This design was run with modified .lib files in place of the original ASAP7 PDK's. Gate delays, capacitances and power were changed (see the excerpt below), so these are not the results of the original ASAP7. The PDK's .lef, .gds and wire RC files are unchanged.

==> config.mk <==
export PLATFORM = asap7
export DESIGN_NAME = hazard_controller
export DESIGN_NICKNAME = d
export VERILOG_FILES = /design/src/rtl/hazard_controller_pkg.sv /design/src/rtl/hazard_controller_scoreboard.sv /design/src/rtl/hazard_controller.sv
export SDC_FILE = /design/constraint.sdc
export NUM_CORES = 1
export LEC_CHECK = 0
export BC_NLDM_LIB_FILES = /design/modified/asap7sc7p5t_AO_RVT_FF_nldm_211120.lib /design/modified/asap7sc7p5t_INVBUF_RVT_FF_nldm_220122.lib /design/modified/asap7sc7p5t_OA_RVT_FF_nldm_211120.lib /design/modified/asap7sc7p5t_SIMPLE_RVT_FF_nldm_211120.lib /design/modified/asap7sc7p5t_SEQ_RVT_FF_nldm_220123.lib
export BUFFER_PORTS_ARGS = -buffer_cell BUFx2_ASAP7_75t_R
export CORE_ASPECT_RATIO = 0.9
export CORE_MARGIN = 0.75
export CORE_UTILIZATION = 58
export CORNER = BC
export CTS_CLUSTER_DIAMETER = 50
export DETAILED_ROUTE_END_ITERATION = 10
export GPL_ROUTABILITY_DRIVEN = 0
export PLACE_DENSITY = 0.82
export RECOVER_POWER = 25
export SLEW_MARGIN = 20
export SYNTH_ARGS = -nofsm -noshare
export SYNTH_HDL_FRONTEND = slang
export SYNTH_HIERARCHICAL = 1
export SYNTH_MINIMUM_KEEP_SIZE = 0
export SYNTH_SLANG_ARGS = --single-unit
==> constraint.sdc <==
# times in ps, capacitances in fF
create_clock -name clk -period 195 [get_ports clk]
set_input_delay 39 -clock clk [delete_from_list [all_inputs] [get_ports clk]]
set_output_delay 39 -clock clk [all_outputs]
set_load 0.5 [all_outputs]
==> src/rtl/hazard_controller_pkg.sv <==
// Shared types for the hazard controller: forward-select encoding and FSM states.
// Latency: n/a (types, constants and a pure helper function only).
// Backpressure: n/a.
package hazard_controller_pkg;

   localparam int          REG_W   = 5;
   localparam logic [15:0] CNT_MAX = 16'hFFFF;

   // Operand source selection for the EXE stage.
   typedef enum logic [1:0] {
      FWD_RF  = 2'b00,
      FWD_WB  = 2'b01,
      FWD_MEM = 2'b10
   } fwd_sel_t;

   typedef enum logic [1:0] {
      ST_RUN   = 2'b00,
      ST_STALL = 2'b01,
      ST_FLUSH = 2'b10
   } hz_state_t;

   // True when a destination register is real (not x0) and names the source register.
   function automatic logic reg_match(input logic [REG_W-1:0] dst, input logic [REG_W-1:0] src);
      return (dst != '0) && (dst == src);
   endfunction

endpackage

==> src/rtl/hazard_controller_scoreboard.sv <==
// Pending-writeback scoreboard: one bit per architectural register for multi-cycle ops.
// Latency: set/clear take effect at the next clk edge; sb_vec is a plain register.
// Backpressure: none; x0 is never tracked, and a set wins over a same-cycle clear.
module reg_scoreboard
   import hazard_controller_pkg::*;
(
   input  logic             clk,
   input  logic             rst,
   input  logic             set_en,
   input  logic [REG_W-1:0] set_idx,
   input  logic             clr_en,
   input  logic [REG_W-1:0] clr_idx,
   output logic [31:0]      sb_vec
);

   logic [31:0] set_mask;
   logic [31:0] clr_mask;

   // Decode set/clear requests into one-hot masks, dropping x0.
   always_comb begin
      set_mask = '0;
      clr_mask = '0;
      if (set_en && (set_idx != '0)) set_mask[set_idx] = 1'b1;
      if (clr_en && (clr_idx != '0)) clr_mask[clr_idx] = 1'b1;
   end

   // Clear first, then OR in the set so a same-cycle set on the same bit survives.
   always_ff @(posedge clk) begin
      if (rst) sb_vec <= '0;
      else     sb_vec <= (sb_vec & ~clr_mask) | set_mask;
   end

endmodule

==> src/rtl/hazard_controller.sv <==
// Pipeline hazard controller: stalls, flushes, operand forwarding and a stall counter.
// Latency: stall/flush/forward outputs are combinational from the current inputs and state.
// Backpressure: holds IF/ID and bubbles EXE on hazards; FORWARDING_EN selects the bypass build.
module hazard_controller
   import hazard_controller_pkg::*;
(
   input  logic        clk,
   input  logic        rst,
   input  logic        id_valid,
   input  logic [4:0]  rs1_d,
   input  logic [4:0]  rs2_d,
   input  logic [4:0]  a1_e,
   input  logic [4:0]  a2_e,
   input  logic [4:0]  rd_e,
   input  logic        reg_write_e,
   input  logic        mem_load_e,
   input  logic [4:0]  rd_m,
   input  logic        reg_write_m,
   input  logic [4:0]  rd_w,
   input  logic        reg_write_w,
   input  logic        branch_taken_e,
   input  logic        muldiv_start_e,
   input  logic        muldiv_done,
   input  logic [4:0]  muldiv_rd,
   output logic        stall_if,
   output logic        stall_id,
   output logic        flush_id,
   output logic        flush_exe,
   output logic [1:0]  fwd_a_e,
   output logic [1:0]  fwd_b_e,
   output logic [15:0] perf_stall_cnt
);

   logic [31:0] sb_vec;
   hz_state_t   state;
   logic [15:0] stall_cnt;
   logic        sb_hit;
   logic        lu_hit;
   logic        raw_hit;
   logic        hazard;
   logic        stall_c;
   logic        flush_id_c;
   logic        flush_exe_c;
   fwd_sel_t    fwd_a;
   fwd_sel_t    fwd_b;

   reg_scoreboard u_sb (
      .clk     (clk),
      .rst     (rst),
      .set_en  (muldiv_start_e),
      .set_idx (rd_e),
      .clr_en  (muldiv_done),
      .clr_idx (muldiv_rd),
      .sb_vec  (sb_vec)
   );

   // Hazard detection. The only destination visible here is rd_e, so the WAW check
   // looks at a writing EXE instruction targeting a register still owned by a multi-cycle op.
   always_comb begin
      sb_hit = id_valid && (((rs1_d != '0) && sb_vec[rs1_d]) ||
                            ((rs2_d != '0) && sb_vec[rs2_d]) ||
                            (reg_write_e && (rd_e != '0) && sb_vec[rd_e]));
      lu_hit = id_valid && mem_load_e && (reg_match(rd_e, rs1_d) || reg_match(rd_e, rs2_d));
`ifdef FORWARDING_EN
      raw_hit = 1'b0;
`else
      // No bypass from EXE/MEM: any in-flight writer of an ID source must drain first.
      raw_hit = id_valid &&
                ((reg_write_e && (reg_match(rd_e, rs1_d) || reg_match(rd_e, rs2_d))) ||
                 (reg_write_m && (reg_match(rd_m, rs1_d) || reg_match(rd_m, rs2_d))));
`endif
      // ID holds a squashed slot right after a redirect, so nothing there can hazard.
      hazard = (state != ST_FLUSH) && (sb_hit || lu_hit || raw_hit);
   end

   // Redirect outranks every stall; the stall sources all produce the same response.
   always_comb begin
      stall_c     = 1'b0;
      flush_id_c  = 1'b0;
      flush_exe_c = 1'b0;
      if (branch_taken_e) begin
         flush_id_c  = 1'b1;
         flush_exe_c = 1'b1;
      end else if (hazard) begin
         stall_c     = 1'b1;
         flush_exe_c = 1'b1;
      end
   end

   // Operand forwarding for the EXE sources; MEM is the younger result and wins over WB.
   always_comb begin
      fwd_a = FWD_RF;
      fwd_b = FWD_RF;
`ifdef FORWARDING_EN
      if (reg_write_m && reg_match(rd_m, a1_e))      fwd_a = FWD_MEM;
      else if (reg_write_w && reg_match(rd_w, a1_e)) fwd_a = FWD_WB;
      if (reg_write_m && reg_match(rd_m, a2_e))      fwd_b = FWD_MEM;
      else if (reg_write_w && reg_match(rd_w, a2_e)) fwd_b = FWD_WB;
`endif
   end

`ifndef FORWARDING_EN
   // EXE operand names and WB info only matter to the bypass network.
   logic unused_fwd_inputs;
   assign unused_fwd_inputs = ^{a1_e, a2_e, rd_w, reg_write_w};
`endif

   // Controller state: remembers a redirect so the next ID slot is treated as dead.
   always_ff @(posedge clk) begin
      if (rst)                 state <= ST_RUN;
      else if (branch_taken_e) state <= ST_FLUSH;
      else if (stall_c)        state <= ST_STALL;
      else                     state <= ST_RUN;
   end

   // Stall-cycle counter, saturating so long runs never wrap to a misleading small value.
   always_ff @(posedge clk) begin
      if (rst)                                stall_cnt <= '0;
      else if (stall_c && stall_cnt != CNT_MAX) stall_cnt <= stall_cnt + 16'd1;
   end

   // All outputs are forced low while reset is held.
   assign stall_if       = ~rst & stall_c;
   assign stall_id       = ~rst & stall_c;
   assign flush_id       = ~rst & flush_id_c;
   assign flush_exe      = ~rst & flush_exe_c;
   assign fwd_a_e        = rst ? 2'b00 : fwd_a;
   assign fwd_b_e        = rst ? 2'b00 : fwd_b;
   assign perf_stall_cnt = rst ? 16'd0 : stall_cnt;

endmodule

==> asap7_excerpts/config.mk <==
# Excerpt of asap7/config.mk
# The design's config.mk overrides what is set with ?=.
export DONT_USE_CELLS          = *x1p*_ASAP7* *xp*_ASAP7*
export DONT_USE_CELLS          += SDF* ICG*
export IO_PLACER_H             ?= M4
export IO_PLACER_V             ?= M5
export PLACE_DENSITY ?= 0.60
export MIN_ROUTING_LAYER       ?= M2
export MIN_CLK_ROUTING_LAYER   ?= M4
export MAX_ROUTING_LAYER       ?= M7
==> asap7_excerpts/tech.lef <==
# Excerpt of asap7/lef/asap7_tech_1x_201209.lef
LAYER M2
  TYPE ROUTING ;
  DIRECTION HORIZONTAL ;
  WIDTH 0.018 ;
  PITCH 0.045 0.036 ;
END M2
LAYER M3
  TYPE ROUTING ;
  DIRECTION VERTICAL ;
  PITCH 0.036 ;
  WIDTH 0.018 ;
END M3
LAYER M4
  TYPE ROUTING ;
  DIRECTION HORIZONTAL ;
  PITCH 0.048 ;
  WIDTH 0.024 ;
END M4
LAYER M5
  TYPE ROUTING ;
  DIRECTION VERTICAL ;
  PITCH 0.048 ;
  WIDTH 0.024 ;
END M5
LAYER M6
  TYPE ROUTING ;
  DIRECTION HORIZONTAL ;
  PITCH 0.064 ;
  WIDTH 0.032 ;
END M6
LAYER M7
  TYPE ROUTING ;
  DIRECTION VERTICAL ;
  PITCH 0.064 ;
  WIDTH 0.032 ;
  TYPE ROUTING ;
  DIRECTION VERTICAL ;
END M7
# Excerpt of asap7/lef/asap7sc7p5t_28_R_1x_220121a.lef
SITE asap7sc7p5t
  CLASS CORE ;
  SIZE 0.054 BY 0.270 ;
END asap7sc7p5t
==> asap7_excerpts/setRC.tcl <==
# Excerpt of asap7/setRC.tcl
# Resistance in kohm and capacitance in fF, per um of wire. Final timing uses extracted values instead.
set_layer_rc -layer M2 -resistance 4.62311E-02 -capacitance 1.84542E-01
set_layer_rc -layer M3 -resistance 3.63251E-02 -capacitance 1.53955E-01
set_layer_rc -layer M4 -resistance 2.03083E-02 -capacitance 1.89434E-01
set_layer_rc -layer M5 -resistance 1.93005E-02 -capacitance 1.71593E-01
set_layer_rc -layer M6 -resistance 1.18619E-02 -capacitance 1.76146E-01
set_layer_rc -layer M7 -resistance 1.25311E-02 -capacitance 1.47030E-01
set_wire_rc -signal -resistance 3.23151E-02 -capacitance 1.73323E-01
set_wire_rc -clock -resistance 5.13971E-02 -capacitance 1.44549E-01
==> asap7_excerpts/modified/cells.lib <==
/* Modified .lib (not the original ASAP7 values) */
/* An excerpt, not the whole library; the values are the modified ones that the flow read. Cells:
   for some kinds of gate, the type with the most total area after synthesis of the first run. Some
   cells of the worst setup path after synthesis of the first run are included. Some of that path's
   arcs have their delay table, with only the index points near the path's slews and loads. Further
   tables are examples, with their first few index points only. Units and nominal conditions, the
   same in each file, are given once. Everything else is left out. */
/* /design/modified/asap7sc7p5t_AO_RVT_FF_nldm_211120.lib (modified) */
library (asap7sc7p5t_AO_RVT_FF_nldm_211120) {
  delay_model : table_lookup;
  capacitive_load_unit (1,ff);
  leakage_power_unit : "1pW";
  time_unit : "1ps";
  voltage_unit : "1V";
  input_threshold_pct_fall : 50;
  input_threshold_pct_rise : 50;
  nom_voltage : 0.77;
  output_threshold_pct_fall : 50;
  output_threshold_pct_rise : 50;
  slew_lower_threshold_pct_fall : 10;
  slew_lower_threshold_pct_rise : 10;
  slew_upper_threshold_pct_fall : 90;
  slew_upper_threshold_pct_rise : 90;
  lu_table_template (delay_template_7x7_x1) {
    variable_1 : input_net_transition;
    variable_2 : total_output_net_capacitance;
  }
  cell (AO21x1_ASAP7_75t_R) {
    area : 0.08748;
    pin (Y) {
      direction : output;
      function : "(A1 * A2) + (B)";
      timing () {
        related_pin : "A2";
        timing_sense : positive_unate;
        timing_type : combinational;
        cell_rise (delay_template_7x7_x1) {
          index_1 ("5, 10");
          index_2 ("0.72, 1.44, 2.88");
          values ( \
            "7.5582, 8.94315, 11.424", \
            "8.40153, 9.78458, 12.2679" \
          );
        }
      }
    }
    pin (A1) {
      direction : input;
      capacitance : 0.502206;
    }
    pin (A2) {
      direction : input;
      capacitance : 0.51368;
    }
    pin (B) {
      direction : input;
      capacitance : 0.513915;
    }
  }
  cell (AO32x1_ASAP7_75t_R) {
    area : 0.11664;
    leakage_power () {
      value : 51.0611;
    }
    pin (Y) {
      direction : output;
      function : "(A1 * A2 * A3) + (B1 * B2)";
    }
    pin (A1) {
      direction : input;
      capacitance : 0.450306;
    }
    pin (A2) {
      direction : input;
      capacitance : 0.380487;
    }
    pin (A3) {
      direction : input;
      capacitance : 0.419133;
    }
    pin (B1) {
      direction : input;
      capacitance : 0.393586;
    }
    pin (B2) {
      direction : input;
      capacitance : 0.358902;
    }
  }
}
/* /design/modified/asap7sc7p5t_INVBUF_RVT_FF_nldm_220122.lib (modified) */
library (asap7sc7p5t_INVBUF_RVT_FF_nldm_211120) {
  lu_table_template (delay_template_7x7_x1) {
    variable_1 : input_net_transition;
    variable_2 : total_output_net_capacitance;
  }
  cell (BUFx2_ASAP7_75t_R) {
    area : 0.0729;
    leakage_power () {
      value : 50.4476;
    }
    pin (Y) {
      direction : output;
      function : "A";
    }
    pin (A) {
      direction : input;
      capacitance : 0.461634;
    }
  }
  cell (BUFx6f_ASAP7_75t_R) {
    area : 0.1458;
    pin (Y) {
      direction : output;
      function : "A";
      timing () {
        related_pin : "A";
        timing_sense : positive_unate;
        timing_type : combinational;
        cell_fall (delay_template_7x7_x1) {
          index_1 ("5, 10");
          index_2 ("2.88, 5.76, 11.52, 23.04");
          values ( \
            "6.6474, 7.57701, 9.13921, 11.9105", \
            "7.61811, 8.54094, 10.1146, 12.8803" \
          );
        }
      }
    }
    pin (A) {
      direction : input;
      capacitance : 1.06653;
    }
  }
  cell (INVx1_ASAP7_75t_R) {
    area : 0.04374;
    leakage_power () {
      value : 29.0284;
    }
    pin (Y) {
      direction : output;
      function : "!A";
      timing () {
        related_pin : "A";
        timing_sense : negative_unate;
        timing_type : combinational;
        cell_rise (delay_template_7x7_x1) {
          index_1 ("5, 10");
          index_2 ("0.72, 1.44, 2.88");
          values ( \
            "3.65512, 5.04493, 7.76641", \
            "4.69528, 6.22841, 8.93762" \
          );
        }
      }
    }
    pin (A) {
      direction : input;
      capacitance : 0.519624;
    }
  }
}
/* /design/modified/asap7sc7p5t_OA_RVT_FF_nldm_211120.lib (modified) */
library (asap7sc7p5t_OA_RVT_FF_nldm_211120) {
  lu_table_template (delay_template_7x7_x1) {
    variable_1 : input_net_transition;
    variable_2 : total_output_net_capacitance;
  }
  power_lut_template (power_template_7x7_x1) {
    variable_1 : input_transition_time;
    variable_2 : total_output_net_capacitance;
  }
  cell (OA211x2_ASAP7_75t_R) {
    area : 0.11664;
    leakage_power () {
      value : 68.1194;
    }
    pin (Y) {
      direction : output;
      function : "(A1 * B * C) + (A2 * B * C)";
      timing () {
        related_pin : "A1";
        timing_sense : positive_unate;
        timing_type : combinational;
        cell_rise (delay_template_7x7_x1) {
          index_1 ("5, 10, 20");
          index_2 ("1.44, 2.88");
          values ( \
            "10.2603, 11.7891", \
            "11.0127, 12.4908", \
            "12.4614, 13.9754" \
          );
        }
      }
      internal_power () {
        related_pin : "C";
        when : "(!A1 * A2 * B)";
        rise_power (power_template_7x7_x1) {
          index_1 ("5, 10");
          index_2 ("1.44, 2.88");
          values ( \
            "0.263639, 0.270531", \
            "0.261195, 0.267853" \
          );
        }
      }
    }
    pin (A1) {
      direction : input;
      capacitance : 0.481638;
    }
    pin (A2) {
      direction : input;
      capacitance : 0.507673;
    }
    pin (B) {
      direction : input;
      capacitance : 0.388945;
    }
    pin (C) {
      direction : input;
      capacitance : 0.398062;
    }
  }
}
/* /design/modified/asap7sc7p5t_SIMPLE_RVT_FF_nldm_211120.lib (modified) */
library (asap7sc7p5t_SIMPLE_RVT_FF_nldm_250407) {
  lu_table_template (delay_template_7x7) {
    variable_1 : input_net_transition;
    variable_2 : total_output_net_capacitance;
  }
  power_lut_template (power_template_7x7) {
    variable_1 : input_transition_time;
    variable_2 : total_output_net_capacitance;
  }
  cell (AND2x2_ASAP7_75t_R) {
    area : 0.08748;
    pin (Y) {
      direction : output;
      function : "(A * B)";
      timing () {
        related_pin : "A";
        timing_sense : positive_unate;
        timing_type : combinational;
        cell_fall (delay_template_7x7) {
          index_1 ("5, 10");
          index_2 ("1.44, 2.88");
          values ( \
            "9.76067, 11.2498", \
            "10.8833, 12.3724" \
          );
        }
      }
    }
    pin (A) {
      direction : input;
      capacitance : 0.565527;
    }
    pin (B) {
      direction : input;
      capacitance : 0.577011;
    }
  }
  cell (AND3x1_ASAP7_75t_R) {
    area : 0.08748;
    cell_leakage_power : 37.3997;
    leakage_power () {
      value : 37.3997;
    }
    pin (Y) {
      direction : output;
      function : "(A * B * C)";
    }
    pin (A) {
      direction : input;
      capacitance : 0.653322;
    }
    pin (B) {
      direction : input;
      capacitance : 0.612447;
    }
    pin (C) {
      direction : input;
      capacitance : 0.645417;
    }
  }
  cell (NAND2x1_ASAP7_75t_R) {
    area : 0.08748;
    cell_leakage_power : 37.2416;
    leakage_power () {
      value : 37.2416;
    }
    pin (Y) {
      direction : output;
      function : "(!A) + (!B)";
      timing () {
        related_pin : "B";
        timing_sense : negative_unate;
        timing_type : combinational;
        cell_fall (delay_template_7x7) {
          index_1 ("10, 20, 40");
          index_2 ("0.72, 1.44, 2.88, 5.76");
          values ( \
            "4.22593, 5.47186, 7.52515, 11.5021", \
            "5.118, 6.7719, 9.40018, 13.5832", \
            "6.12942, 8.34897, 11.8255, 17.2506" \
          );
        }
      }
      internal_power () {
        related_pin : "B";
        rise_power (power_template_7x7) {
          index_1 ("5, 10");
          index_2 ("0.72, 1.44, 2.88");
          values ( \
            "0.303021, 0.3313, 0.357174", \
            "0.276373, 0.300908, 0.329445" \
          );
        }
      }
    }
    pin (A) {
      direction : input;
      capacitance : 1.03582;
    }
    pin (B) {
      direction : input;
      capacitance : 1.03733;
    }
  }
  cell (NOR2x1_ASAP7_75t_R) {
    area : 0.08748;
    cell_leakage_power : 39.4507;
    leakage_power () {
      value : 39.4507;
    }
    pin (Y) {
      direction : output;
      function : "(!A * !B)";
      timing () {
        related_pin : "A";
        timing_sense : negative_unate;
        timing_type : combinational;
        cell_rise (delay_template_7x7) {
          index_1 ("5, 10");
          index_2 ("0.72, 1.44");
          values ( \
            "3.91273, 5.00209", \
            "4.61554, 5.73967" \
          );
        }
      }
    }
    pin (A) {
      direction : input;
      capacitance : 0.806186;
    }
    pin (B) {
      direction : input;
      capacitance : 0.817101;
    }
  }
  cell (OR3x1_ASAP7_75t_R) {
    area : 0.08748;
    cell_leakage_power : 40.0437;
    leakage_power () {
      value : 40.0437;
    }
    pin (Y) {
      direction : output;
      function : "(A) + (B) + (C)";
    }
    pin (A) {
      direction : input;
      capacitance : 0.516419;
    }
    pin (B) {
      direction : input;
      capacitance : 0.484418;
    }
    pin (C) {
      direction : input;
      capacitance : 0.510552;
    }
  }
  cell (OR5x1_ASAP7_75t_R) {
    area : 0.11664;
    pin (Y) {
      direction : output;
      function : "(A) + (B) + (C) + (D) + (E)";
      timing () {
        related_pin : "A";
        timing_sense : positive_unate;
        timing_type : combinational;
        cell_rise (delay_template_7x7) {
          index_1 ("5, 10, 20");
          index_2 ("0.72, 1.44, 2.88");
          values ( \
            "8.00267, 9.43248, 12.0271", \
            "9.01674, 10.4463, 13.0473", \
            "10.6942, 12.1391, 14.7505" \
          );
        }
      }
    }
    pin (A) {
      direction : input;
      capacitance : 0.448199;
    }
    pin (B) {
      direction : input;
      capacitance : 0.412758;
    }
    pin (C) {
      direction : input;
      capacitance : 0.411174;
    }
    pin (D) {
      direction : input;
      capacitance : 0.411495;
    }
    pin (E) {
      direction : input;
      capacitance : 0.443703;
    }
  }
  cell (TIELOx1_ASAP7_75t_R) {
    area : 0.04374;
    cell_leakage_power : 0.930182;
    leakage_power () {
      value : 0.930182;
    }
    pin (L) {
      direction : output;
      function : "0";
    }
  }
  cell (XOR2x2_ASAP7_75t_R) {
    area : 0.16038;
    cell_leakage_power : 141.948;
    leakage_power () {
      value : 141.948;
    }
    pin (Y) {
      direction : output;
      function : "(A * !B) + (!A * B)";
      timing () {
        related_pin : "A";
        timing_sense : non_unate;
        timing_type : combinational;
        cell_rise (delay_template_7x7) {
          index_1 ("5, 10");
          index_2 ("1.44, 2.88, 5.76");
          values ( \
            "18.542, 20.6172, 24.1497", \
            "19.7198, 21.7983, 25.3302" \
          );
        }
      }
    }
    pin (A) {
      direction : input;
      capacitance : 0.736911;
    }
    pin (B) {
      direction : input;
      capacitance : 0.800488;
    }
  }
}
/* /design/modified/asap7sc7p5t_SEQ_RVT_FF_nldm_220123.lib (modified) */
library (asap7sc7p5t_SEQ_RVT_FF_nldm_220123) {
  lu_table_template (delay_template_7x7) {
    variable_1 : input_net_transition;
    variable_2 : total_output_net_capacitance;
  }
  power_lut_template (passive_power_template_7x1) {
    variable_1 : input_transition_time;
  }
  cell (DFFHQNx1_ASAP7_75t_R) {
    area : 0.2916;
    leakage_power () {
      value : 102.475;
    }
    pin (QN) {
      direction : output;
      function : "IQN";
      timing () {
        related_pin : "CLK";
        timing_sense : non_unate;
        timing_type : rising_edge;
        cell_rise (delay_template_7x7) {
          index_1 ("5, 10, 20");
          index_2 ("0.72, 1.44, 2.88");
          values ( \
            "18.2276, 20.0265, 22.9678", \
            "19.077, 20.8544, 23.799", \
            "20.4615, 22.2615, 25.2022" \
          );
        }
      }
    }
    pin (CLK) {
      direction : input;
      capacitance : 0.396728;
      internal_power () {
        when : "(!D * !QN)";
        fall_power (passive_power_template_7x1) {
          index_1 ("5, 10");
          values ( \
            "0.649645, 0.644401" \
          );
        }
      }
    }
    pin (D) {
      direction : input;
      capacitance : 0.472226;
    }
    ff (IQN,IQNN) {
      clocked_on : "CLK";
      next_state : "!D";
    }
  }
}
(results with the modified .lib)
Yosys cells after proc, flatten, opt, wreduce, memory -nomap -nowiden. Index checks and enable logic that the tools add are counted.

Output and inout bits: 24. Logic and storage cells: 76. Bits of input ports: 50. Flip-flop bits (word level): 50.

Muxes and demuxes: 19. Add/subtract/negate cells: 1. Equality and inequality tests: 6. $lt $le $gt $ge: 6. Reduce and logical (&&, ||, !) cells: 33. Bitwise gates (word level): 7.

Operators by type and width (count): 2-to-1 mux 32 bit (2); bitwise AND 32 bit (1); inverter 32 bit (1); bitwise OR 32 bit (1); nonzero test 5 bit (5); < comparator 5 x 6 -> 1 bit, second input constant (4); == test 5 bit (4); logical AND 1 bit (20); adder 16 x 1 -> 16 bit, second input constant (1); 2-to-1 mux 16 bit (1); != test 16 bit, second input constant (1); binary-select mux 1 bit (select 5 bit) (3); demux 1 bit (select 5 bit) (2); greater-or-equal comparator 5 x 1 -> 1 bit, second input constant (2); 2-to-1 mux 1 bit (10); logical OR 1 bit (7); bitwise AND 1 bit (3); 2-to-1 mux 2 bit (1); != test 2 bit, second input constant (1); OR reduction 2 bit (1); inverter 1 bit (1).

Depth between registers and ports, before layout. Gate-level depths: netlist of the first run.

Word-level depth: 13. Gate-level depth with buffers: 13. Gate-level depth less buffers: 10.

Cells and area by module. Netlist of the first run, hierarchy kept.

Modules (own cells, without submodules): hazard_controller (instances 1, seq. area each 5.249 um^2, area an instance 36.917 um^2, cells an instance 349); reg_scoreboard (instances 1, seq. area each 9.040 um^2, area an instance 24.057 um^2, cells an instance 217).

Least setup slack after synthesis of the first run. No wires, ideal clock.

Path kind: input-to-output. Start point: input rs1_d[1]. End point: output stall_if. Stages on the path: 10. Setup slack: 7.1 ps. Arrival: 148.9 ps. Path through: BUFx6f BUFx6f XOR2x2 OR5x1 AO21x1 AND5x1 AND4x2 NAND2x1 AND2x2 BUFx2.

Longest elaborated chain between the ends: 12. Elaborated cells on any way between the ends: 24.

RTL lines: start: declaration (line hazard_controller.sv:10) `input logic [4:0] rs1_d,`; binary-select mux 1 bit (select 5 bit) (line hazard_controller.sv:60) `sb_hit = id_valid && (((rs1_d != '0) && sb_vec[rs1_d]) ||`; 2-to-1 mux 1 bit (not written as such) (line hazard_controller.sv:60); logical AND 1 bit (line hazard_controller.sv:60); logical OR 1 bit (line hazard_controller.sv:60); logical OR 1 bit (line hazard_controller.sv:61) `((rs2_d != '0) && sb_vec[rs2_d]) ||`; logical AND 1 bit (line hazard_controller.sv:60); logical OR 1 bit (line hazard_controller.sv:73) `hazard = (state != ST_FLUSH) && (sb_hit || lu_hit || raw_hit);`; logical OR 1 bit * (line hazard_controller.sv:73); logical AND 1 bit * (line hazard_controller.sv:73); 2-to-1 mux 1 bit * (line hazard_controller.sv:84) `end else if (hazard) begin`; 2-to-1 mux 1 bit * (line hazard_controller.sv:81) `if (branch_taken_e) begin`; bitwise AND 1 bit *; end: declaration (line hazard_controller.sv:25) `output logic stall_if,`.

Mark *: on every way between the ends. The rest lies on a longest branch, timed or not. The select of a mux whose other input is x is not followed.

Worst setup path in the final report of the first run.
Start point: input rs1_d[0]. End point: output stall_if.

Longest elaborated chain between the ends: 12. Elaborated cells on any way between the ends: 24.

RTL lines: binary-select mux 1 bit (select 5 bit) (line hazard_controller.sv:60); 2-to-1 mux 1 bit (not written as such) (line hazard_controller.sv:60); logical AND 1 bit (line hazard_controller.sv:60); logical OR 1 bit (line hazard_controller.sv:60); logical OR 1 bit (line hazard_controller.sv:61); logical AND 1 bit (line hazard_controller.sv:60); logical OR 1 bit (line hazard_controller.sv:73); logical OR 1 bit * (line hazard_controller.sv:73); logical AND 1 bit * (line hazard_controller.sv:73); 2-to-1 mux 1 bit * (line hazard_controller.sv:84); 2-to-1 mux 1 bit * (line hazard_controller.sv:81); bitwise AND 1 bit * (line hazard_controller.sv:123) `assign stall_if = ~rst & stall_c;`.

Marked as above.

The excerpt's cells in the synthesized netlist of the first run.
Cells by type: DFFHQNx1 (count 49, area of all instances 14.288 um^2); NAND2x1 (count 70, area of all instances 6.124 um^2); OA211x2 (count 46, area of all instances 5.365 um^2); BUFx2 (count 51, area of all instances 3.718 um^2); INVx1 (count 82, area of all instances 3.587 um^2); XOR2x2 (count 21, area of all instances 3.368 um^2); AO32x1 (count 26, area of all instances 3.033 um^2); AND3x1 (count 32, area of all instances 2.799 um^2); OR3x1 (count 32, area of all instances 2.799 um^2); AO21x1 (count 26, area of all instances 2.274 um^2); NOR2x1 (count 22, area of all instances 1.925 um^2); AND2x2 (count 18, area of all instances 1.575 um^2); BUFx6f (count 8, area of all instances 1.166 um^2); OR5x1 (count 7, area of all instances 0.816 um^2); TIELOx1 (count 2, area of all instances 0.087 um^2); other types (16) (count 74, area of all instances 8.048 um^2); all cells (count 566, area of all instances 60.974 um^2).

Cell delays on the worst setup path before layout of the first run. No wires, ideal clock.

Path kind: input-to-output. Arrival at the input port: 39.0 ps.

Arcs: BUFx6f (arc A->Y, transitions fall->fall, input slew 0.0 ps, fanout 6, load 5.06 fF, arc delay 6.4 ps, arrival at the output 45.4 ps); BUFx6f (arc A->Y, transitions fall->fall, input slew 4.4 ps, fanout 10, load 7.94 fF, arc delay 8.0 ps, arrival at the output 53.4 ps); XOR2x2 (arc A->Y, transitions fall->rise, input slew 5.8 ps, fanout 1, load 0.45 fF, arc delay 17.3 ps, arrival at the output 70.7 ps); OR5x1 (arc A->Y, transitions rise->rise, input slew 4.8 ps, fanout 1, load 0.51 fF, arc delay 7.6 ps, arrival at the output 78.3 ps); AO21x1 (arc A2->Y, transitions rise->rise, input slew 4.6 ps, fanout 1, load 0.52 fF, arc delay 7.1 ps, arrival at the output 85.4 ps); AND5x1 (arc C->Y, transitions rise->rise, input slew 4.0 ps, fanout 1, load 0.63 fF, arc delay 18.3 ps, arrival at the output 103.7 ps); AND4x2 (arc D->Y, transitions rise->rise, input slew 7.8 ps, fanout 5, load 3.74 fF, arc delay 20.8 ps, arrival at the output 124.5 ps); NAND2x1 (arc B->Y, transitions rise->fall, input slew 12.6 ps, fanout 4, load 2.16 fF, arc delay 6.9 ps, arrival at the output 131.4 ps); AND2x2 (arc A->Y, transitions fall->fall, input slew 9.4 ps, fanout 3, load 1.46 fF, arc delay 10.8 ps, arrival at the output 142.1 ps); BUFx2 (arc A->Y, transitions fall->fall, input slew 4.8 ps, fanout 1, load 0.50 fF, arc delay 6.8 ps, arrival at the output 148.9 ps).

Arrival: 148.9 ps. Required time: 156.0 ps. Setup slack: 7.1 ps.

(results with the modified .lib)
==> results of run 1 <==
[repair_timing]
item / 4_1_cts / 5_1_grt
setup buffers: 0 / 0
endpoints found under the setup margin: 0 / 3
resized for setup: 0 / 2
[per-layer routing]
layer / share of wire / vias up / GRT usage
M1: - / 1931 / -
M2: 0.36 / 2531 / 0.2563
M3: 0.49 / 335 / 0.2301
M4: 0.13 / 35 / 0.02787
M5: 0.023 / 0 / 0.02173
M6: 0 / 0 / 0
M7: 0 / - / 0
[kinds of logic (layout without fill, tap and decap cells)]
| group | after synthesis | after routing |
|---|---|---|
| xor gates and xnor gates | 22 | 22 |
| buffers and inverters | 152 | 168 |
| other | 2 | 5 |
| DFF | 49 | 49 |
| and+or+nand+nor | 205 | 205 |
| AOI/OAI and AO/OA | 136 | 136 |
[registers in the layout (all words and copies together), names as in the netlist]
register	flops
stall_cnt	16
state	2
u_sb/sb_vec	31
[layout make-up]
| class | count | area share |
|---|---|---|
| Clock buffer | 6 | 0.01152 |
| Clock inverter | 1 | 0.001130 |
| Inverter | 85 | 0.05807 |
| Multi-Input combinational cell | 363 | 0.5741 |
| Sequential cell | 49 | 0.2214 |
| Tap cell | 70 | 0.03163 |
| Tie cell | 5 | 0.003389 |
| Timing Repair Buffer | 76 | 0.09873 |
[worst max-delay path: cells and delay by family]
family / cells / cell delay (ps)
AND/OR/NAND/NOR: 6 / 66
buffers and inverters: 3 / 26
AO/OA/AOI/OAI: 2 / 17
[power by group through the flow]
stage,Combinational [mW],Sequential (mW),Clock (mW)
global route,0.225,0.349,0.194
global placement,0.211,0.359,0
detailed placement,0.214,0.359,0
finish,0.216,0.349,0.184
floorplan,0.178,0.357,0
CTS,0.215,0.350,0.184
[synthesized netlist by cell type, types with 5 or more instances]
library cell | number | area (um2)
OR4x1 | 10 | 1.021
OR2x2 | 7 | 0.6124
AO21x1 | 26 | 2.274
DFFHQNx1 | 49 | 14.29
XOR2x2 | 21 | 3.368
NAND2x1 | 70 | 6.124
OA211x2 | 46 | 5.365
AND2x2 | 18 | 1.575
OR3x1 | 32 | 2.799
AOI21x1 | 11 | 1.283
BUFx3 | 6 | 0.5249
INVx1 | 82 | 3.587
OAI21x1 | 13 | 1.516
AND3x1 | 32 | 2.799
OR5x1 | 7 | 0.8165
BUFx6f | 8 | 1.166
AND4x1 | 5 | 0.5103
BUFx2 | 51 | 3.718
OA21x2 | 10 | 1.021
NOR2x1 | 22 | 1.925
AO32x1 | 26 | 3.033
[worst paths after layout]
path | startpoint | slack (ps) | cells past startpoint | endpoint
hold / removal | stall_cnt[6] | 21 | 1 | stall_cnt[6]
hold reg to reg | stall_cnt[6] | 21 | 1 | stall_cnt[6]
setup / recovery | rs1_d[0] | 4 | 11 | stall_if
setup reg to reg | stall_cnt[0] | 31 | 9 | stall_cnt[0]
==> flow_summary.json, run 1 <==
{
  "final_cell_mix": "83 x INVx1, 70 x NAND2x1, 53 x BUFx2",
  "drt_iter0_drc": 128,
  "multiInputGateArea_um2": 37.05,
  "via_per_inst": 7.377,
  "grt_overflow": 0,
  "clk_latency_ps": 24,
  "initial_utilization": 0.5974,
  "cts_buffers": 5,
  "clkPwrFrac": 0.246,
  "drv_cap": 0,
  "timing.fmax_ghz": 5.248,
  "p_total_mw": 0.7495,
  "seqPwrFrac": 0.466,
  "status": "completed",
  "synthFlopType": "DFFHQNx1",
  "grt_first_pass_wirelength_um": 1993,
  "crit_arrival_ps": 152,
  "worst_pin_slew_ps": 78.76,
  "whs_ps": 21.41,
  "finalSetupTns_ps": 0,
  "dieArea_um2": 138.2,
  "fillCellCount": 564,
  "swShare": 0.2817,
  "power.density_nw_per_um2": 11610,
  "final_nets": 635,
  "path_clk_slew_ps": 10,
  "intPower_mw": 0.5383,
  "cts_sinks": 49,
  "cp_cell_sequence": "BUFx2 > BUFx6f > NAND2x1 > OA211x2 > OA21x2 > OR4x1 > AND5x1 > AND4x2 > NAND2x1 > AND2x2 > BUFx2",
  "dpl.hpwl_um": 1001,
  "leakagePower_nw": 27.21,
  "worst_path_largest_cell_delay_ps": 19,
  "seq_area_frac_synth": 0.2343,
  "postRouteAntennaNets": 0,
  "path_max_fanout": 12,
  "fin_util": 0.6323,
  "cp-end-kind": "output pin",
  "syn-instance-count": 566,
  "cts_tree": "built",
  "io_buffer_count": 53,
  "clockRootBuffer": "BUFx4",
  "maxSlewViolCount": 0,
  "rows": 35,
  "async_flop_share": 0,
  "hold_viol_final": 0,
  "layout-drive-gt1-share": 0.3248,
  "fp.dieW_um": 12.31,
  "ff_latch_area_um2": 14.29,
  "startpoint_type": "primary input",
  "n_antenna_cell": 0,
  "crit_type": "primary input to output pin",
  "die_height_um": 11.23,
  "synth-xor-area-share": 0.05811,
  "ys_types": 31,
  "post-route-min-period_ps": 190.6,
  "synth_comb_area_leader": "simple AND/OR/NAND/NOR gates",
  "m2Wirelength_um": 447,
  "m3_length_um": 607,
  "peakVddDrop_mv": 5.184,
  "yosys_register_bits": 49,
  "synth-adder-area-share": 0,
  "cp_data_required_time_ps": 156,
  "grt_max_degree": 32,
  "grt_pass1_vias": 4444,
  "core_um2": 102.1,
  "routed_wl_um": 1241,
  "final_common_cell": "INVx1",
  "track_usage": 0.1110,
  "m4_length_um": 156,
  "rsz0062_at_grt": "no",
  "hold_buffers": 0,
  "max-clock-path-buffers": 2,
  "final.setup_skew_ps": 2.304,
  "yosys_warnings": 33,
  "synth_compound_area_frac": 0.2475,
  "vias": 4832,
  "pin_count": 74,
  "drc": 0,
  "finalCritPeriodShare": 0.9773,
  "fin_area_um2": 64.53,
  "dp.cells": 648,
  "setup_ws_ps": 4.434,
  "postSynthAreaPerCell_um2": 0.1077,
  "wl_per_cell_um": 1.895,
  "areaGrowthSynthToFinish_pct": 5.834,
  "crit_slowest_cell": "AND5x1",
  "dp_slack_ps": 3.773,
  "hold_class": "flop to flop",
  "synthSimpleGateAreaFrac": 0.3020,
  "finalSetupViolations": 0,
  "comb_power_share": 0.288,
  "switchingPower_mw": 0.2112,
  "place_area_um2": 63.70,
  "ctsHtreeMaxLevel": 2,
  "drt_pre_antenna_iters": 4,
  "synthesis.area_um2": 60.97,
  "maxSlewHeadroom": 0.7539,
  "finalNonFillerCells": 655
}
(Power assumes the default switching activity.)
==> inputs of run 2 (changes only) <==
--- a/config.mk
+++ b/config.mk
@@ -11,9 +11,11 @@
 export CORE_MARGIN = 0.75
 export CORE_UTILIZATION = 58
 export CORNER = BC
+export CTS_BUF_LIST = BUFx16f_ASAP7_75t_R
 export CTS_CLUSTER_DIAMETER = 50
 export DETAILED_ROUTE_END_ITERATION = 10
 export GPL_ROUTABILITY_DRIVEN = 0
+export MAX_ROUTING_LAYER = M5
 export PLACE_DENSITY = 0.82
 export RECOVER_POWER = 25
 export SLEW_MARGIN = 20
@@ -22,3 +24,4 @@
 export SYNTH_HIERARCHICAL = 1
 export SYNTH_MINIMUM_KEEP_SIZE = 0
 export SYNTH_SLANG_ARGS = --single-unit
+export TNS_END_PERCENT = 5
(results with the modified .lib)
==> run 2 against run 1 <==
Clock power up 76%. Clock-buffer cell count is 1 lower. Via count decreased by 0.50%. Critical path depth up 1. Sequential power rose by 1%. Global-route usage rose by 3.7 points. First-iteration DRC count up 33%.
==> flow_summary.json, run 2 (synthesized netlist as in run 1, its figures left out) <==
{
  "m4_length_um": 161,
  "grt_max_degree": 32,
  "crit_slowest_cell": "OR3x1",
  "hold_class": "flop to flop",
  "m3_length_um": 616,
  "grt_pass1_vias": 4441,
  "areaGrowthSynthToFinish_pct": 7.388,
  "leakagePower_nw": 27.83,
  "m2Wirelength_um": 457,
  "drt_pre_antenna_iters": 4,
  "path_max_fanout": 10,
  "grt_first_pass_wirelength_um": 2037,
  "top_register": "u_sb/sb_vec",
  "final_common_cell": "INVx1",
  "initial_utilization": 0.5974,
  "largest_reg_flops": 31,
  "via_per_inst": 7.329,
  "worst_path_largest_cell_delay_ps": 16,
  "cp.buffers_inverters": 4,
  "vias": 4808,
  "cp_cell_sequence": "BUFx2 > BUFx4f > NAND2x1 > OA211x2 > OR3x1 > AND3x1 > OA21x2 > OR3x1 > BUFx6f > AOI21x1 > OA21x2 > BUFx2",
  "clk_latency_ps": 18,
  "finalSetupViolations": 0,
  "top_regs": "u_sb/sb_vec (31), stall_cnt (16), state (2)",
  "postRouteAntennaNets": 0,
  "rsz0062_at_grt": "no",
  "final.setup_skew_ps": 1.849,
  "timing.fmax_ghz": 5.230,
  "cts_sinks": 49,
  "maxSlewViolCount": 0,
  "status": "completed",
  "n_antenna_cell": 0,
  "final_cell_mix": "84 x INVx1, 70 x NAND2x1, 54 x BUFx2",
  "final_nets": 635,
  "dpl.hpwl_um": 997.4,
  "drt_iter0_drc": 170,
  "finalSetupTns_ps": 0,
  "fp.dieW_um": 12.31,
  "grt_overflow": 0,
  "wl_per_cell_um": 1.933,
  "cts_buffers": 5,
  "crit_type": "primary input to output pin",
  "rows": 35,
  "hold_viol_final": 0,
  "r2r-start": "stall_cnt[0]",
  "path_clk_slew_ps": 5,
  "max-clock-path-buffers": 2,
  "cts_tree": "built",
  "drv_cap": 0,
  "crit_arrival_ps": 152,
  "min_from": "stall_cnt[6]",
  "hold_depth": 1,
  "io_buffer_count": 53,
  "ctsHtreeMaxLevel": 2,
  "drc": 0,
  "die_height_um": 11.23,
  "power.density_nw_per_um2": 13650,
  "r2r-end": "stall_cnt[0]",
  "clockRootBuffer": "BUFx16f",
  "peakVddDrop_mv": 5.253,
  "finalCritPeriodShare": 0.9805,
  "worst_pin_slew_ps": 82.15,
  "post-cts-setup-buffers": 0,
  "core_um2": 102.1,
  "cp-end-kind": "output pin",
  "hold_end": "stall_cnt[6]",
  "pin_count": 74,
  "routed_wl_um": 1268,
  "maxSlewHeadroom": 0.7433,
  "track_usage": 0.1481,
  "whs_ps": 21.38,
  "cp_data_required_time_ps": 156,
  "r2r_cells": 9,
  "p_total_mw": 0.8939,
  "startpoint_type": "primary input",
  "dieArea_um2": 138.2,
  "post-route-min-period_ps": 191.2,
  "cp_top_family": "simple AND/OR/NAND/NOR gates",
  "ctsResizeCount": 0,
  "hold_buffers": 0,
  "layout-drive-gt1-share": 0.3242,
  "reg2reg_setup_slack_ps": 31
}
[run 2: cell count changes in the layout (fill, tap and decap cells not counted), sizes merged]
cell,change
BUF,-1
INV,+2
[run 2: how the worst max path moves through the flow]
stage              from  cells past startpoint         to
2_1_floorplan  rs1_d[1]                     10   stall_if
4_1_cts         rd_e[1]                     12  flush_exe
6_report        rd_e[1]                     12  flush_exe
3_3_place_gp    rd_e[1]                     12  flush_exe
5_1_grt         rd_e[1]                     12  flush_exe
3_5_place_dp    rd_e[1]                     12  flush_exe
[run 2: cell type report]
| type | count | area [um2] |
|---|---|---|
| Multi-Input combinational cell | 363 | 37.05 |
| Fill cell | 564 | 36.58 |
| Sequential cell | 49 | 14.29 |
| Timing Repair Buffer | 76 | 6.357 |
| Inverter | 85 | 3.747 |
| Tap cell | 70 | 2.041 |
| Clock buffer | 5 | 1.604 |
| Tie cell | 5 | 0.2187 |
| Clock inverter | 3 | 0.1750 |
[run 2: routing by layer]
metal	vias up	track usage	share of wire
M7	-	-	0
M6	0	-	0
M5	0	0.02234	0.025
M4	40	0.02642	0.13
M3	357	0.2321	0.49
M2	2480	0.2701	0.36
M1	1931	-	-
[run 2: per-stage QoR]
stage	instances	worst slack (ps)	instance area, um2	utilization
floorplan	569	7.085	61.10	-
global placement	648	4.047	63.70	0.6241
detailed placement	648	3.334	63.70	0.6241
CTS	656	3.243	65.48	0.6416
global route	656	0.3495	65.48	0.6416
finish	656	3.796	65.48	0.6416
[run 2: where the power goes]
| part | switching [mW] | leakage [nW] | internal (mW) |
|---|---|---|---|
| logic | 0.106 | 21.3 | 0.110 |
| clock network | 0.124 | 1.03 | 0.200 |
| registers | 0.00389 | 5.49 | 0.350 |
| total | 0.234 | 27.8 | 0.660 |
==> inputs of run 3 (changes only) <==
--- a/config.mk
+++ b/config.mk
@@ -7,18 +7,19 @@
 export LEC_CHECK = 0
 export BC_NLDM_LIB_FILES = /design/modified/asap7sc7p5t_AO_RVT_FF_nldm_211120.lib /design/modified/asap7sc7p5t_INVBUF_RVT_FF_nldm_220122.lib /design/modified/asap7sc7p5t_OA_RVT_FF_nldm_211120.lib /design/modified/asap7sc7p5t_SIMPLE_RVT_FF_nldm_211120.lib /design/modified/asap7sc7p5t_SEQ_RVT_FF_nldm_220123.lib
 export BUFFER_PORTS_ARGS = -buffer_cell BUFx2_ASAP7_75t_R
+export CELL_PAD_IN_SITES_DETAIL_PLACEMENT = 1
+export CELL_PAD_IN_SITES_GLOBAL_PLACEMENT = 1
 export CORE_ASPECT_RATIO = 0.9
 export CORE_MARGIN = 0.75
-export CORE_UTILIZATION = 58
+export CORE_UTILIZATION = 44
 export CORNER = BC
 export CTS_BUF_LIST = BUFx16f_ASAP7_75t_R
 export CTS_CLUSTER_DIAMETER = 50
 export DETAILED_ROUTE_END_ITERATION = 10
 export GPL_ROUTABILITY_DRIVEN = 0
 export MAX_ROUTING_LAYER = M5
-export PLACE_DENSITY = 0.82
+export PLACE_DENSITY = 0.83
 export RECOVER_POWER = 25
-export SLEW_MARGIN = 20
 export SYNTH_ARGS = -nofsm -noshare
 export SYNTH_HDL_FRONTEND = slang
 export SYNTH_HIERARCHICAL = 1
(results with the modified .lib)
==> run 3 against run 2 <==
First-iteration DRC count shrank 44%. Sequential cell count stayed put. Largest cell class unchanged. Worst hold slack gained 0.18 ps. Setup slack got worse by 0.26 ps. Sequential share of layout area shrank 0.19 points. Die area grew 28%. Critical path type unchanged. Core utilization shrank 16 points. Combinational power barely moved.
==> flow_summary.json, run 3 (synthesized netlist as in run 1, its figures left out) <==
{
  "cp_data_required_time_ps": 156,
  "die_height_um": 12.67,
  "crit_type": "primary input to output pin",
  "top_register": "u_sb/sb_vec",
  "hold_viol_final": 0,
  "track_usage": 0.1289,
  "grt_overflow": 0,
  "finalCritPeriodShare": 0.9818,
  "final.setup_skew_ps": 1.983,
  "fillCellCount": 1004,
  "drc": 0,
  "hold_class": "flop to flop",
  "m3_length_um": 704,
  "power.density_nw_per_um2": 13620,
  "ff_latch_area_um2": 14.29,
  "post-cts-setup-buffers": 0,
  "r2r-start": "stall_cnt[0]",
  "n_antenna_cell": 0,
  "crit_arrival_ps": 152,
  "core_um2": 136.9,
  "drt_iter0_drc": 96,
  "reg2reg_setup_slack_ps": 29,
  "place_area_um2": 64.08,
  "worst_pin_slew_ps": 83.48,
  "finalSetupViolations": 0,
  "m4_length_um": 112,
  "areaGrowthSynthToFinish_pct": 8.345,
  "maxSlewViolCount": 0,
  "maxSlewHeadroom": 0.7391,
  "dieArea_um2": 176.2,
  "finalNonFillerCells": 668,
  "leakagePower_nw": 28.00,
  "wl_per_cell_um": 2.123,
  "drv_cap": 0,
  "max-clock-path-buffers": 2,
  "cts_sinks": 49,
  "top_regs": "u_sb/sb_vec (31), stall_cnt (16), state (2)",
  "peakVddDrop_mv": 5.417,
  "p_total_mw": 0.8997,
  "cts_buffers": 5,
  "r2r_cells": 9,
  "final_nets": 635,
  "clk_latency_ps": 19,
  "largest_reg_flops": 31,
  "dp_slack_ps": 3.120,
  "startpoint_type": "primary input",
  "status": "completed",
  "final_cell_mix": "83 x INVx1, 70 x NAND2x1, 54 x BUFx2",
  "cp-end-kind": "output pin",
  "via_per_inst": 7.302,
  "ctsHtreeMaxLevel": 2,
  "setup_ws_ps": 3.540,
  "r2r-end": "stall_cnt[13]",
  "top_layer": "M5",
  "drt_pre_antenna_iters": 4,
  "vias": 4878,
  "multiInputGateArea_um2": 37.05,
  "hold_end": "stall_cnt[6]",
  "finalSetupTns_ps": 0,
  "rows": 41,
  "io_buffer_count": 53,
  "rsz0062_at_grt": "no",
  "fin_util": 0.4826,
  "cts_tree": "built",
  "min_from": "stall_cnt[6]",
  "post-route-min-period_ps": 191.5,
  "grt_first_pass_wirelength_um": 2266,
  "initial_utilization": 0.4454,
  "dpl.hpwl_um": 1136,
  "fin_area_um2": 66.06,
  "fp.dieW_um": 13.91,
  "layout-drive-gt1-share": 0.3259,
  "postRouteAntennaNets": 0,
  "dp.cells": 659,
  "final_common_cell": "INVx1",
  "routed_wl_um": 1418,
  "path_clk_slew_ps": 5,
  "path_max_fanout": 8,
  "pin_count": 74,
  "whs_ps": 21.56,
  "ctsResizeCount": 0,
  "grt_pass1_vias": 4690,
  "hold_depth": 1,
  "hold_buffers": 0,
  "m2Wirelength_um": 575,
  "timing.fmax_ghz": 5.223,
  "clockRootBuffer": "BUFx16f",
  "grt_max_degree": 32
}
-- run 3: critical path, stage by stage --
cell,delay [ps]
BUFx2,10
XOR2x2,21
OR5x1,9
AO21x1,8
AND5x1,19
AND4x2,20
NAND2x1,5
AND2x2,10
BUFx2,7
-- run 3: how the worst max path moves through the flow --
stage / from / end / slack (ps) / depth (start not counted)
2_1_floorplan: rs1_d[1] / stall_if / 7 / 10
3_3_place_gp: rs1_d[0] / stall_if / 3 / 11
3_5_place_dp: rs1_d[1] / stall_id / 3 / 11
4_1_cts: rs1_d[0] / stall_id / 3 / 11
5_1_grt: rd_e[1] / flush_exe / 1 / 12
6_report: rd_e[2] / stall_if / 4 / 9
-- run 3: routing by layer --
| metal | vias to the layer above | global-route usage |
|---|---|---|
| M3 | 266 | 0.2065 |
| M4 | 33 | 0.01897 |
| M2 | 2647 | 0.2316 |
| M5 | 0 | 0.02077 |
| M1 | 1932 | - |
| M7 | - | - |
| M6 | 0 | - |
-- run 3: report_power, final --
| part | leakage (nW) | switching [mW] | internal [mW] |
|---|---|---|---|
| Sequential | 5.49 | 0.00396 | 0.350 |
| Clock | 1.06 | 0.125 | 0.201 |
| Combinational | 21.5 | 0.107 | 0.112 |
| Total | 28.0 | 0.237 | 0.663 |
-- run 3: final cells by class --
type / count / share of cell area
Multi-Input combinational cell: 363 / 0.5608
Sequential cell: 49 / 0.2163
Timing Repair Buffer: 76 / 0.09932
Inverter: 85 / 0.05672
Tap cell: 82 / 0.03620
Clock buffer: 5 / 0.02428
Tie cell: 5 / 0.003311
Clock inverter: 3 / 0.003090
